===== config.mk =====
export PLATFORM = ihp-sg13g2
export DESIGN_NAME = alu_seq
export DESIGN_NICKNAME = d
export VERILOG_FILES = /design/src/rtl/alu_seq_pkg.sv /design/src/rtl/alu_seq.sv
export SDC_FILE = /design/constraint.sdc
export NUM_CORES = 1
export LEC_CHECK = 0
export BUFFER_PORTS_ARGS = -buffer_cell sg13g2_buf_2
export CORE_ASPECT_RATIO = 1.5
export CORE_MARGIN = 22
export CORE_UTILIZATION = 50
export CTS_CLUSTER_DIAMETER = 120
export CTS_CLUSTER_SIZE = 6
export DETAILED_ROUTE_END_ITERATION = 16
export GPL_TIMING_DRIVEN = 0
export PLACE_DENSITY = 0.8
export SYNTH_ARGS = -nofsm -noshare
export SYNTH_HDL_FRONTEND = slang
export SYNTH_SLANG_ARGS = --single-unit

===== constraint.sdc =====
create_clock -name clk -period 1.9 [get_ports clk]
set_input_delay 0.38 -clock clk [delete_from_list [all_inputs] [get_ports clk]]
set_output_delay 0.38 -clock clk [all_outputs]
set_load 0.01 [all_outputs]

===== src/rtl/alu_seq_pkg.sv =====
// alu_seq_pkg: operation, bus-select and state encodings for the ALU nibble
// sequencer, the per-operation core control table and the F register bit map.
package alu_seq_pkg;

  typedef enum logic [2:0] {
    OP_ADD = 3'd0,
    OP_ADC = 3'd1,
    OP_SUB = 3'd2,
    OP_SBC = 3'd3,
    OP_AND = 3'd4,
    OP_XOR = 3'd5,
    OP_OR  = 3'd6,
    OP_CP  = 3'd7
  } alu_op_t;

  typedef enum logic [2:0] {
    BUS_HIGHZ = 3'd0,
    BUS_SHIFT = 3'd1,
    BUS_RES   = 3'd2,
    BUS_BS    = 3'd3
  } bus_t;

  typedef enum logic [2:0] {
    ST_IDLE = 3'd0,
    ST_OP1  = 3'd1,
    ST_LOW  = 3'd2,
    ST_HIGH = 3'd3,
    ST_DONE = 3'd4
  } state_t;

  // Core function select: R = AND, S = OR, V = XOR, all clear = adder
  typedef struct packed {
    logic r;
    logic s;
    logic v;
  } core_rsv_t;

  localparam int FLAG_C  = 0;
  localparam int FLAG_N  = 1;
  localparam int FLAG_PV = 2;
  localparam int FLAG_X  = 3;
  localparam int FLAG_H  = 4;
  localparam int FLAG_Y  = 5;
  localparam int FLAG_Z  = 6;
  localparam int FLAG_S  = 7;

  function automatic core_rsv_t core_rsv(alu_op_t op);
    case (op)
      OP_AND:  return '{r: 1'b1, s: 1'b0, v: 1'b0};
      OP_OR:   return '{r: 1'b0, s: 1'b1, v: 1'b0};
      OP_XOR:  return '{r: 1'b0, s: 1'b0, v: 1'b1};
      default: return '{r: 1'b0, s: 1'b0, v: 1'b0};
    endcase
  endfunction

  // Subtract-class ops feed the inverted operand into the adder
  function automatic logic op_is_sub(alu_op_t op);
    return (op == OP_SUB) || (op == OP_SBC) || (op == OP_CP);
  endfunction

  // Carry into the low nibble; subtraction is a + ~b + 1, SBC folds the borrow in
  function automatic logic cin0(alu_op_t op, logic cin);
    case (op)
      OP_ADC:        return cin;
      OP_SUB, OP_CP: return 1'b1;
      OP_SBC:        return ~cin;
      default:       return 1'b0;
    endcase
  endfunction

endpackage


===== src/rtl/alu_seq.sv =====
// alu_seq: two-pass nibble sequencer for the 8-bit ALU. Loads OP1, runs the low
// nibble (loading OP2), then the high nibble, and assembles the Z80 F register.
// Optional build macro ALU_SEQ_CP_XY_EN: for CP, the Y/X flags copy op2[5]/op2[3]
// instead of result[5]/result[3].
module alu_seq
  import alu_seq_pkg::*;
(
  input  logic       clk,
  input  logic       reset,
  input  logic       op_valid,
  output logic       op_ready,
  input  logic [2:0] op_code,
  input  logic [7:0] op1,
  input  logic [7:0] op2,
  input  logic       carry_in,
  output logic [7:0] alu_db_out,
  output logic       alu_db_oe,
  input  logic [7:0] alu_db_in,
  output logic [2:0] bus_sel,
  output logic       alu_op1_sel_bus,
  output logic       alu_op2_sel_bus,
  output logic       alu_op_low,
  output logic       alu_sel_op2_high,
  output logic       alu_sel_op2_neg,
  output logic       alu_core_cf_in,
  output logic       alu_core_R,
  output logic       alu_core_S,
  output logic       alu_core_V,
  output logic       alu_parity_in,
  input  logic       alu_core_cf_out,
  input  logic       alu_vf_out,
  input  logic       alu_parity_out,
  input  logic       alu_zero,
  input  logic       alu_sf_out,
  output logic       done,
  output logic [7:0] result,
  output logic       result_we,
  output logic [7:0] flags
);

  state_t    state_q, state_d;
  alu_op_t   op_q, op_d;
  logic [7:0] op2_q, op2_d;
  logic      cin_q, cin_d;
  logic      hc_q, hc_d, pf_q, pf_d, zlo_q, zlo_d;
  logic      ready_q, ready_d;
  logic [7:0] db_q, db_d;
  logic      oe_q, oe_d;
  bus_t      bus_q, bus_d;
  logic      op1_sel_q, op1_sel_d, op2_sel_q, op2_sel_d;
  logic      low_q, low_d, high_q, high_d, neg_q, neg_d;
  logic      cfin_q, cfin_d, pin_q, pin_d;
  core_rsv_t rsv_q, rsv_d;
  logic      done_q, done_d, we_q, we_d;
  logic [7:0] result_q, result_d, flags_q, flags_d, flags_asm;
  logic      accept;

  assign accept = op_valid & ready_q;

  // Assemble F from the live high-nibble status and the latched low-nibble status
  always_comb begin
    flags_asm         = '0;
    flags_asm[FLAG_S] = alu_sf_out;
    flags_asm[FLAG_Z] = zlo_q & alu_zero;
    flags_asm[FLAG_Y] = alu_db_in[5];
    flags_asm[FLAG_X] = alu_db_in[3];
`ifdef ALU_SEQ_CP_XY_EN
    if (op_q == OP_CP) begin
      flags_asm[FLAG_Y] = op2_q[5];
      flags_asm[FLAG_X] = op2_q[3];
    end
`endif
    case (op_q)
      OP_ADD, OP_ADC: begin
        flags_asm[FLAG_H]  = hc_q;
        flags_asm[FLAG_C]  = alu_core_cf_out;
        flags_asm[FLAG_PV] = alu_vf_out;
      end
      OP_SUB, OP_SBC, OP_CP: begin
        // Adder carries mean "no borrow"; Z80 H/C report the borrow
        flags_asm[FLAG_H]  = ~hc_q;
        flags_asm[FLAG_C]  = ~alu_core_cf_out;
        flags_asm[FLAG_PV] = alu_vf_out;
        flags_asm[FLAG_N]  = 1'b1;
      end
      OP_AND: begin
        flags_asm[FLAG_H]  = 1'b1;
        flags_asm[FLAG_PV] = alu_parity_out;
      end
      default: begin
        flags_asm[FLAG_PV] = alu_parity_out;
      end
    endcase
  end

  // Next state, captured operands/status, and next values of the registered outputs
  always_comb begin
    state_d  = state_q;
    op_d     = op_q;
    op2_d    = op2_q;
    cin_d    = cin_q;
    hc_d     = hc_q;
    pf_d     = pf_q;
    zlo_d    = zlo_q;
    result_d = result_q;
    flags_d  = flags_q;
    done_d   = 1'b0;
    we_d     = 1'b0;
    case (state_q)
      ST_IDLE, ST_DONE: begin
        if (accept) begin
          state_d = ST_OP1;
          op_d    = alu_op_t'(op_code);
          op2_d   = op2;
          cin_d   = carry_in;
        end else begin
          state_d = ST_IDLE;
        end
      end
      ST_OP1: state_d = ST_LOW;
      ST_LOW: begin
        state_d = ST_HIGH;
        hc_d    = alu_core_cf_out;
        pf_d    = alu_parity_out;
        zlo_d   = alu_zero;
      end
      ST_HIGH: begin
        state_d  = ST_DONE;
        result_d = alu_db_in;
        flags_d  = flags_asm;
        done_d   = 1'b1;
        we_d     = (op_q != OP_CP);
      end
      default: state_d = ST_IDLE;
    endcase

    ready_d   = 1'b0;
    db_d      = '0;
    oe_d      = 1'b0;
    bus_d     = BUS_HIGHZ;
    op1_sel_d = 1'b0;
    op2_sel_d = 1'b0;
    low_d     = 1'b0;
    high_d    = 1'b0;
    neg_d     = 1'b0;
    cfin_d    = 1'b0;
    pin_d     = 1'b0;
    rsv_d     = '0;
    case (state_d)
      ST_IDLE, ST_DONE: ready_d = 1'b1;
      ST_OP1: begin
        // OP1 is only entered on accept, so the live op1 input is the operand
        db_d      = op1;
        oe_d      = 1'b1;
        bus_d     = BUS_SHIFT;
        op1_sel_d = 1'b1;
      end
      ST_LOW: begin
        db_d      = op2_d;
        oe_d      = 1'b1;
        bus_d     = BUS_SHIFT;
        op2_sel_d = 1'b1;
        low_d     = 1'b1;
        neg_d     = op_is_sub(op_d);
        cfin_d    = cin0(op_d, cin_d);
        rsv_d     = core_rsv(op_d);
      end
      ST_HIGH: begin
        bus_d  = BUS_RES;
        high_d = 1'b1;
        neg_d  = op_is_sub(op_d);
        cfin_d = hc_d;
        pin_d  = pf_d;
        rsv_d  = core_rsv(op_d);
      end
      default: ;
    endcase
  end

  // All sequencer state and registered outputs; reset aborts any operation in flight
  always_ff @(posedge clk or posedge reset) begin
    if (reset) begin
      state_q   <= ST_IDLE;
      op_q      <= OP_ADD;
      op2_q     <= '0;
      cin_q     <= 1'b0;
      hc_q      <= 1'b0;
      pf_q      <= 1'b0;
      zlo_q     <= 1'b0;
      ready_q   <= 1'b1;
      db_q      <= '0;
      oe_q      <= 1'b0;
      bus_q     <= BUS_HIGHZ;
      op1_sel_q <= 1'b0;
      op2_sel_q <= 1'b0;
      low_q     <= 1'b0;
      high_q    <= 1'b0;
      neg_q     <= 1'b0;
      cfin_q    <= 1'b0;
      pin_q     <= 1'b0;
      rsv_q     <= '0;
      done_q    <= 1'b0;
      we_q      <= 1'b0;
      result_q  <= '0;
      flags_q   <= '0;
    end else begin
      state_q   <= state_d;
      op_q      <= op_d;
      op2_q     <= op2_d;
      cin_q     <= cin_d;
      hc_q      <= hc_d;
      pf_q      <= pf_d;
      zlo_q     <= zlo_d;
      ready_q   <= ready_d;
      db_q      <= db_d;
      oe_q      <= oe_d;
      bus_q     <= bus_d;
      op1_sel_q <= op1_sel_d;
      op2_sel_q <= op2_sel_d;
      low_q     <= low_d;
      high_q    <= high_d;
      neg_q     <= neg_d;
      cfin_q    <= cfin_d;
      pin_q     <= pin_d;
      rsv_q     <= rsv_d;
      done_q    <= done_d;
      we_q      <= we_d;
      result_q  <= result_d;
      flags_q   <= flags_d;
    end
  end

  assign op_ready         = ready_q;
  assign alu_db_out       = db_q;
  assign alu_db_oe        = oe_q;
  assign bus_sel          = bus_q;
  assign alu_op1_sel_bus  = op1_sel_q;
  assign alu_op2_sel_bus  = op2_sel_q;
  assign alu_op_low       = low_q;
  assign alu_sel_op2_high = high_q;
  assign alu_sel_op2_neg  = neg_q;
  assign alu_core_cf_in   = cfin_q;
  assign alu_core_R       = rsv_q.r;
  assign alu_core_S       = rsv_q.s;
  assign alu_core_V       = rsv_q.v;
  assign alu_parity_in    = pin_q;
  assign done             = done_q;
  assign result           = result_q;
  assign result_we        = we_q;
  assign flags            = flags_q;

endmodule


===== ihp-sg13g2_excerpts/config.mk =====
# From ihp-sg13g2/config.mk (excerpt)
# The design's config.mk overrides what is set with ?=.
export DONT_USE_CELLS += \
sg13g2_lgcp_1 \
sg13g2_sighold \
sg13g2_slgcp_1 \
sg13g2_dfrbp_2
export IO_PLACER_V ?= Metal2
export IO_PLACER_H ?= Metal3
export MIN_ROUTING_LAYER    ?= Metal2
export MAX_ROUTING_LAYER    ?= Metal5

===== ihp-sg13g2_excerpts/tech.lef =====
# From ihp-sg13g2/lef/sg13g2_tech.lef (excerpt)
LAYER Metal1
  TYPE ROUTING ;
  DIRECTION HORIZONTAL ;
  PITCH 0.42 ;
  WIDTH 0.16 ;
END Metal1
LAYER Metal2
  TYPE ROUTING ;
  DIRECTION VERTICAL ;
  PITCH 0.48 ;
  WIDTH 0.20 ;
END Metal2
LAYER Metal3
  TYPE ROUTING ;
  DIRECTION HORIZONTAL ;
  PITCH 0.42 ;
  WIDTH 0.20 ;
END Metal3
LAYER Metal4
  TYPE ROUTING ;
  DIRECTION VERTICAL ;
  PITCH 0.48 ;
  WIDTH 0.20 ;
END Metal4
LAYER Metal5
  TYPE ROUTING ;
  DIRECTION HORIZONTAL ;
  PITCH 0.42 ;
  WIDTH 0.20 ;
END Metal5
# From ihp-sg13g2/lef/sg13g2_stdcell.lef (excerpt)
SITE CoreSite
  CLASS CORE ;
  SIZE 0.48 BY 3.78 ;
END CoreSite

===== ihp-sg13g2_excerpts/setRC.tcl =====
# From ihp-sg13g2/setRC.tcl (excerpt)
# kohm/um and pF/um, for estimates until the routed wires are extracted.
set_layer_rc -layer Metal2 -resistance 2.53519E-03 -capacitance 1.69121E-04
set_layer_rc -layer Metal3 -resistance 1.54329E-03 -capacitance 1.82832E-04
set_layer_rc -layer Metal4 -resistance 6.31424E-04 -capacitance 1.66454E-04
set_layer_rc -layer Metal5 -resistance 6.84051E-04 -capacitance 8.57431E-05
set_wire_rc -signal -resistance 2.07259E-03 -capacitance 1.73072E-04
set_wire_rc -clock -resistance 2.48603E-03 -capacitance 1.44812E-04

===== ihp-sg13g2_excerpts/cells.lib =====
/* An excerpt, not the whole library; the values are those that the flow read. Cells: for some kinds
   of gate, the type with the most total area after synthesis. It also covers part of the worst
   setup path after layout. Delay tables are given for some arcs of that path, cut to the rows and
   columns near its slews and loads. Of an arc's conditions, only those that set its delay on the
   path are kept. Further tables are examples, with their first few index points only. Everything
   else is left out. */
/* ihp-sg13g2/lib/sg13g2_stdcell_typ_1p20V_25C.lib */
library (sg13g2_stdcell_typ_1p20V_25C) {
  delay_model : table_lookup;
  capacitive_load_unit (1,pf);
  leakage_power_unit : "1pW";
  time_unit : "1ns";
  voltage_unit : "1V";
  nom_temperature : 25;
  nom_voltage : 1.2;
  operating_conditions (sg13g2_stdcell_typ_1p20V_25C) {
    process : 1;
    temperature : 25;
    voltage : 1.2;
  }
  lu_table_template (TIMING_DELAY_7x7ds1) {
    variable_1 : input_net_transition;
    variable_2 : total_output_net_capacitance;
  }
  power_lut_template (passive_POWER_7x1ds1) {
    variable_1 : input_transition_time;
  }
  cell (sg13g2_and4_1) {
    area : 14.5152;
    pin (X) {
      direction : "output";
      function : "(A*B*C*D)";
      timing () {
        related_pin : "A";
        timing_sense : positive_unate;
        timing_type : combinational;
        cell_rise (TIMING_DELAY_7x7ds1) {
          index_1 ("0.0966, 0.174, 0.3294");
          index_2 ("0.001, 0.0234");
          values ( \
            "0.14386, 0.227413", \
            "0.168425, 0.252895", \
            "0.205512, 0.291996" \
          );
        }
      }
    }
    pin (A) {
      direction : "input";
      capacitance : 0.00236977;
    }
    pin (B) {
      direction : "input";
      capacitance : 0.00249579;
    }
    pin (C) {
      direction : "input";
      capacitance : 0.00249119;
    }
    pin (D) {
      direction : "input";
      capacitance : 0.00249915;
    }
  }
  cell (sg13g2_buf_8) {
    area : 23.5872;
    pin (X) {
      direction : "output";
      function : "A";
      timing () {
        related_pin : "A";
        timing_sense : positive_unate;
        timing_type : combinational;
        cell_rise (TIMING_DELAY_7x7ds1) {
          index_1 ("0.0186, 0.0966, 0.174, 0.3294");
          index_2 ("0.001, 0.1872");
          values ( \
            "0.0558704, 0.128711", \
            "0.0936785, 0.167695", \
            "0.118276, 0.194256", \
            "0.153844, 0.234287" \
          );
        }
      }
    }
    pin (A) {
      direction : "input";
      capacitance : 0.00856578;
    }
  }
  cell (sg13g2_dfrbpq_1) {
    area : 48.9888;
    cell_leakage_power : 510.516;
    pin (Q) {
      direction : "output";
      function : "IQ";
    }
    pin (CLK) {
      direction : "input";
      capacitance : 0.00276968;
      internal_power () {
        rise_power (passive_POWER_7x1ds1) {
          index_1 ("0.0186, 0.0966");
          values ( \
            "0.0110468, 0.0106605" \
          );
        }
      }
    }
    pin (D) {
      direction : "input";
      capacitance : 0.00141962;
    }
    pin (RESET_B) {
      direction : "input";
      capacitance : 0.00508666;
    }
    ff (IQ,IQN) {
      clear : "RESET_B'";
      clocked_on : "CLK";
      next_state : "D";
    }
  }
  cell (sg13g2_inv_4) {
    area : 10.8864;
    pin (Y) {
      direction : "output";
      function : "!(A)";
      timing () {
        related_pin : "A";
        timing_sense : negative_unate;
        timing_type : combinational;
        cell_rise (TIMING_DELAY_7x7ds1) {
          index_1 ("0.0186, 0.0966, 0.174");
          index_2 ("0.001, 0.0936");
          values ( \
            "0.01671, 0.0844096", \
            "0.031066, 0.126824", \
            "0.0379709, 0.16034" \
          );
        }
      }
    }
    pin (A) {
      direction : "input";
      capacitance : 0.0112211;
    }
  }
  cell (sg13g2_mux2_1) {
    area : 18.144;
    cell_leakage_power : 246.339;
    pin (X) {
      direction : "output";
      function : "(!S*A0)+(S*A1)";
      timing () {
        related_pin : "S";
        timing_sense : negative_unate;
        timing_type : combinational;
        when : "(A0 * !A1)";
        cell_fall (TIMING_DELAY_7x7ds1) {
          index_1 ("0.0186, 0.0966, 0.174");
          index_2 ("0.001, 0.0234");
          values ( \
            "0.138607, 0.204684", \
            "0.171992, 0.237997", \
            "0.193266, 0.259153" \
          );
        }
      }
    }
    pin (A0) {
      direction : "input";
      capacitance : 0.00278055;
    }
    pin (A1) {
      direction : "input";
      capacitance : 0.00288461;
    }
    pin (S) {
      direction : "input";
      capacitance : 0.00505031;
    }
  }
  cell (sg13g2_o21ai_1) {
    area : 9.072;
    cell_leakage_power : 126.64;
    pin (Y) {
      direction : "output";
      function : "!((A1+A2)*B1)";
    }
    pin (A1) {
      direction : "input";
      capacitance : 0.00337155;
    }
    pin (A2) {
      direction : "input";
      capacitance : 0.0033406;
    }
    pin (B1) {
      direction : "input";
      capacitance : 0.00320963;
    }
  }
}

---- The excerpt's cells in the synthesized netlist ----
cells by type
  cell type         number  total area (um2)
  dfrbpq_1          51      2498.4
  mux2_1            17      308.4
  o21ai_1           17      154.2
  buf_8             2       47.2
  and4_1            1       14.5
  inv_4             1       10.9
  other types (22)  89      811.0
  total             178     3844.7

---- Worst setup path after layout, arc by arc ----
With extracted wires. A load is pins plus wire; the timer also models wire resistance, so a delay can differ from the table's value at that load.
launch
  path type ............................... register to register
  clock arrival at the launching flip-flop .. 0.2210 ns
arcs
  cell type  timing arc  edge in and out  wire delay to the input (ns)  slew at the input (ns)  output load (pF)  cell delay (ns)
  dfrbpq_1   CLK->Q      rise->fall       0.0000                        0.0453                  0.0325            0.2418
  inv_4      A->Y        fall->rise       0.0006                        0.1049                  0.0115            0.0429
  buf_1      A->X        rise->rise       0.0001                        0.0337                  0.0324            0.1467
  and4_1     A->X        rise->rise       0.0004                        0.1377                  0.0100            0.1906
  buf_8      A->X        rise->rise       0.0001                        0.0649                  0.0061            0.0803
  buf_1      A->X        rise->rise       0.0000                        0.0190                  0.0482            0.1841
  buf_8      A->X        rise->rise       0.0009                        0.2011                  0.0159            0.1306
  buf_1      A->X        rise->rise       0.0001                        0.0302                  0.0402            0.1673
  mux2_1     S->X        rise->fall       0.0002                        0.1689                  0.0025            0.1964
end of the path
  data arrival time ....................... 1.6040 ns
  required time ........................... 2.0090 ns
  slack ................................... 0.4050 ns

==> flow_summary_export.csv <==
group,metric,value,unit
final_layout,seqCellArea,2500,um^2
critical_path,reg2reg_slack,0.40,ns
critical_path,worst_path_max_delay_cell,"dfrbpq_1",
routing,drc_errors,0,
floorplanning,start_util,50.8,%
pwr,p_comb_share,30.6,%
pwr,p_switching,0.892,mW
critical_path,cp_top_family,"buffers and inverters",
pwr,leakage,207,nW
pwr,ir_drop,3890,uV
timing,hold_ws,0.288,ns
final_layout,drive_gt1_share,35.4,%
cts,clkTransAtPathRegs,0.05,ns
final_layout,final_cell_mix,"buf_2, dfrbpq_1, buf_1",
critical_path,r2r_end,"op_q[1]",
critical_path,cp.arrival,1.60,ns
global_route,grt_pass1_wl,10700,um
cts,cts.sinks,51,
global_route,grt-busiest-layer,"Metal2",
global_route,grt_usage,5.76,%
final_layout,layout_commonest_cell,"buf_2",
timing,drv_fanout,0,
final_layout,fillers,359,
cts,clk-insertion-delay-late,0.22,ns
floorplanning,tapCellCount,0,
pwr,total_power,3.77,mW
critical_path,crit_buf_inv,6,
synth,avgSynthCellArea,21.6,um^2
global_route,grt.metal3_usage,8.12,%
critical_path,end_kind,"flop",
floorplanning,die_w,116,um
critical_path,start_kind,"flop",
timing,setup_viol,0,
floorplanning,fp-row-count,28,
hold_path,hold_end,"flags[6]",
critical_path,cp_slowest_stage_delay,0.24,ns
timing,rsz0062_at_grt,"false",
final_layout,area_growth,25.2,%
critical_path,r2r_cells,8,
critical_path,reg2reg_from,"state_q[0]",
critical_path,worstPathCellList,"inv_4 -> buf_1 -> and4_1 -> buf_8 -> buf_1 -> buf_8 -> buf_1 -> mux2_1",
routing,viasPerCell,5.32,
global_route,grt_pass1_vias,1577,
synth,synth_area,3840,um^2
synth,yosysWarnings,1,
place,place_hpwl,5930,um
hold_path,hold_depth,2,
synth,netlist-cell-type-count,28,
timing,max_slew_margin,90.4,%
routing,metal4_length,134,um
synth,yosysTopAreaCell,"dfrbpq_1",
pwr,power.density,782,nW/um^2
synth,syn_nets,214,
global_route,grt_util_metal2,16.0,%
synth,yosys-top-cells-area,"dfrbpq_1, mux2_1, o21ai_1",
timing,finalCritPeriodShare,78.7,%
routing,drt_iter0_drc,94,
routing,antenna_left,0,
global_route,use_metal4,0,%
cts,cts_buffers,9,
status,status,"finished clean",
synth,synth_top_area_share,65.0,%
timing,finalMaxSlewViolations,0,
routing,wire_per_inst,25.3,um
global_route,grt_max_degree,9,
timing,layout_min_cycle_time,1.50,ns
floorplanning,dieArea,17500,um^2
timing,clock.fmax,0.669,GHz
cts,cts.htree.levels,3,
cts,hold_buffers,0,
synth,synthCells,178,
timing,fin_setup_tns,0,ns
final_layout,diodes,0,
routing,metal2_length,4170,um
floorplanning,ios,77,
pwr,internal_power,2.87,mW
critical_path,crit_path_frequent_cell,"buf_1",
synth,ys_seq_area_share,65.0,%
pwr,p_clk_share,10.5,%
cts,clockRootBuffer,"buf_4",
final_layout,multi_input_area,1070,um^2
critical_path,critical_path_class,"reg -> reg",
run,cap_violations,0,
global_route,antenna_found_initial,0,
floorplanning,core,7570,um^2
routing,routed_wl,7220,um
timing,finalClockSkew,0.00319,ns
place,finalWeightedCongestion,0.544,
cts,tritoncts,"done",
routing,dr.pass1.iters,4,
routing,routed-wl-metal3,2920,um
hold_path,min-delay-start,"flags[6]",
timing,worstMarginPinSlew,0.240,ns
critical_path,cp.required,2.01,ns
hold_path,hold_path.class,"reg -> reg",
synth,ys_ff_latch,51,
critical_path,critPathMaxFanout,8,
place,numPortBuffers,75,
pwr,switching_share,23.7,%
cts,cts.path.max_buffers,2,
floorplanning,die_h,151,um
pwr,power_frac_seq,58.8,%
routing,route.vias.total,1515,
final_layout,nets,318,
cts,cts.repair.resized,0,
timing,hold_violations,0,
critical_path,startpoint,"state_q[0]",
cts,cts_setup_buffers,0,
global_route,overflow,0,
-- tightest hold or removal path, cell delays in order (launching register included) --
cell and delay [ns]:
dfrbpq_1 0.18, nand2_1 0.04, o21ai_1 0.04
-- power by group through the flow --
stage | clock network (mW) | logic (mW) | registers, mW
2_1_floorplan | 0 | 0.651 | 2.28
3_3_place_gp | 0 | 1.11 | 2.23
3_5_place_dp | 0 | 1.17 | 2.24
4_1_cts | 0.411 | 1.17 | 2.22
5_1_grt | 0.443 | 1.27 | 2.24
6_report | 0.397 | 1.15 | 2.22
-- flip-flops by register name, indices dropped and copies added (netlist names), 2 cells and up --
signal / count
op_q: 3
state_q: 2
op2_q: 8
bus_sel: 2
flags: 6
alu_db_out: 8
result: 8
-- cells by family after synthesis --
group	synth area share, %
and+or+nand+nor	11.5
DFF	65.0
xor gates and xnor gates	0.378
other	0.189
AOI/OAI and AO/OA	7.50
muxes	8.54
buffers and inverters	6.89
-- worst max-delay path by stage --
| stage | end | slack [ns] | depth (start not counted) |
|---|---|---|---|
| floorplan | alu_core_R | 0.42 | 1 |
| CTS | op_q[1] | 0.39 | 8 |
| detailed placement | op_q[1] | 0.39 | 7 |
| global route | op_q[0] | 0.32 | 8 |
| finish | op_q[1] | 0.40 | 8 |
| global placement | flags[1] | 0.1 | 2 |
-- metal layers --
layer / up-vias / share of wire [%]
Metal1: 841 / -
Metal4: 0 / 1.9
Metal3: 27 / 40
Metal5: - / 0
Metal2: 647 / 58
-- cell usage after synthesis (all sizes together) --
cell    count
and2        2
buf        14
nor2b       2
nand3       2
a221oi      1
nand2      20
nor4        8
nor3        1
tielo       1
dfrbpq     51
and4        1
nor2        4
xnor2       1
o21ai      17
a21oi       2
nand3b      1
or2         3
mux2       18
nand2b      5
inv        16
a21o        8
-- cell type report --
class,count,area share [%]
flip-flops and latches,51,51.9
multi-input cells,96,22.3
repair buffers,93,16.8
plain buffers,14,3.47
clock buffers,9,2.71
inverters,16,2.04
clock inverters,5,0.565
tie cells,1,0.151
-- per-stage QoR --
step	util [%]	instance area [um^2]	std cells	setup WS, ns
finish	63.6	4810	285	0.405
global route	63.6	4810	285	0.324
CTS	63.6	4810	285	0.394
detailed placement	61.5	4660	271	0.389
global placement	59.8	4530	253	0.0965
floorplan	-	3840	178	0.420
Note: power is estimated with default switching activity, not from simulation.
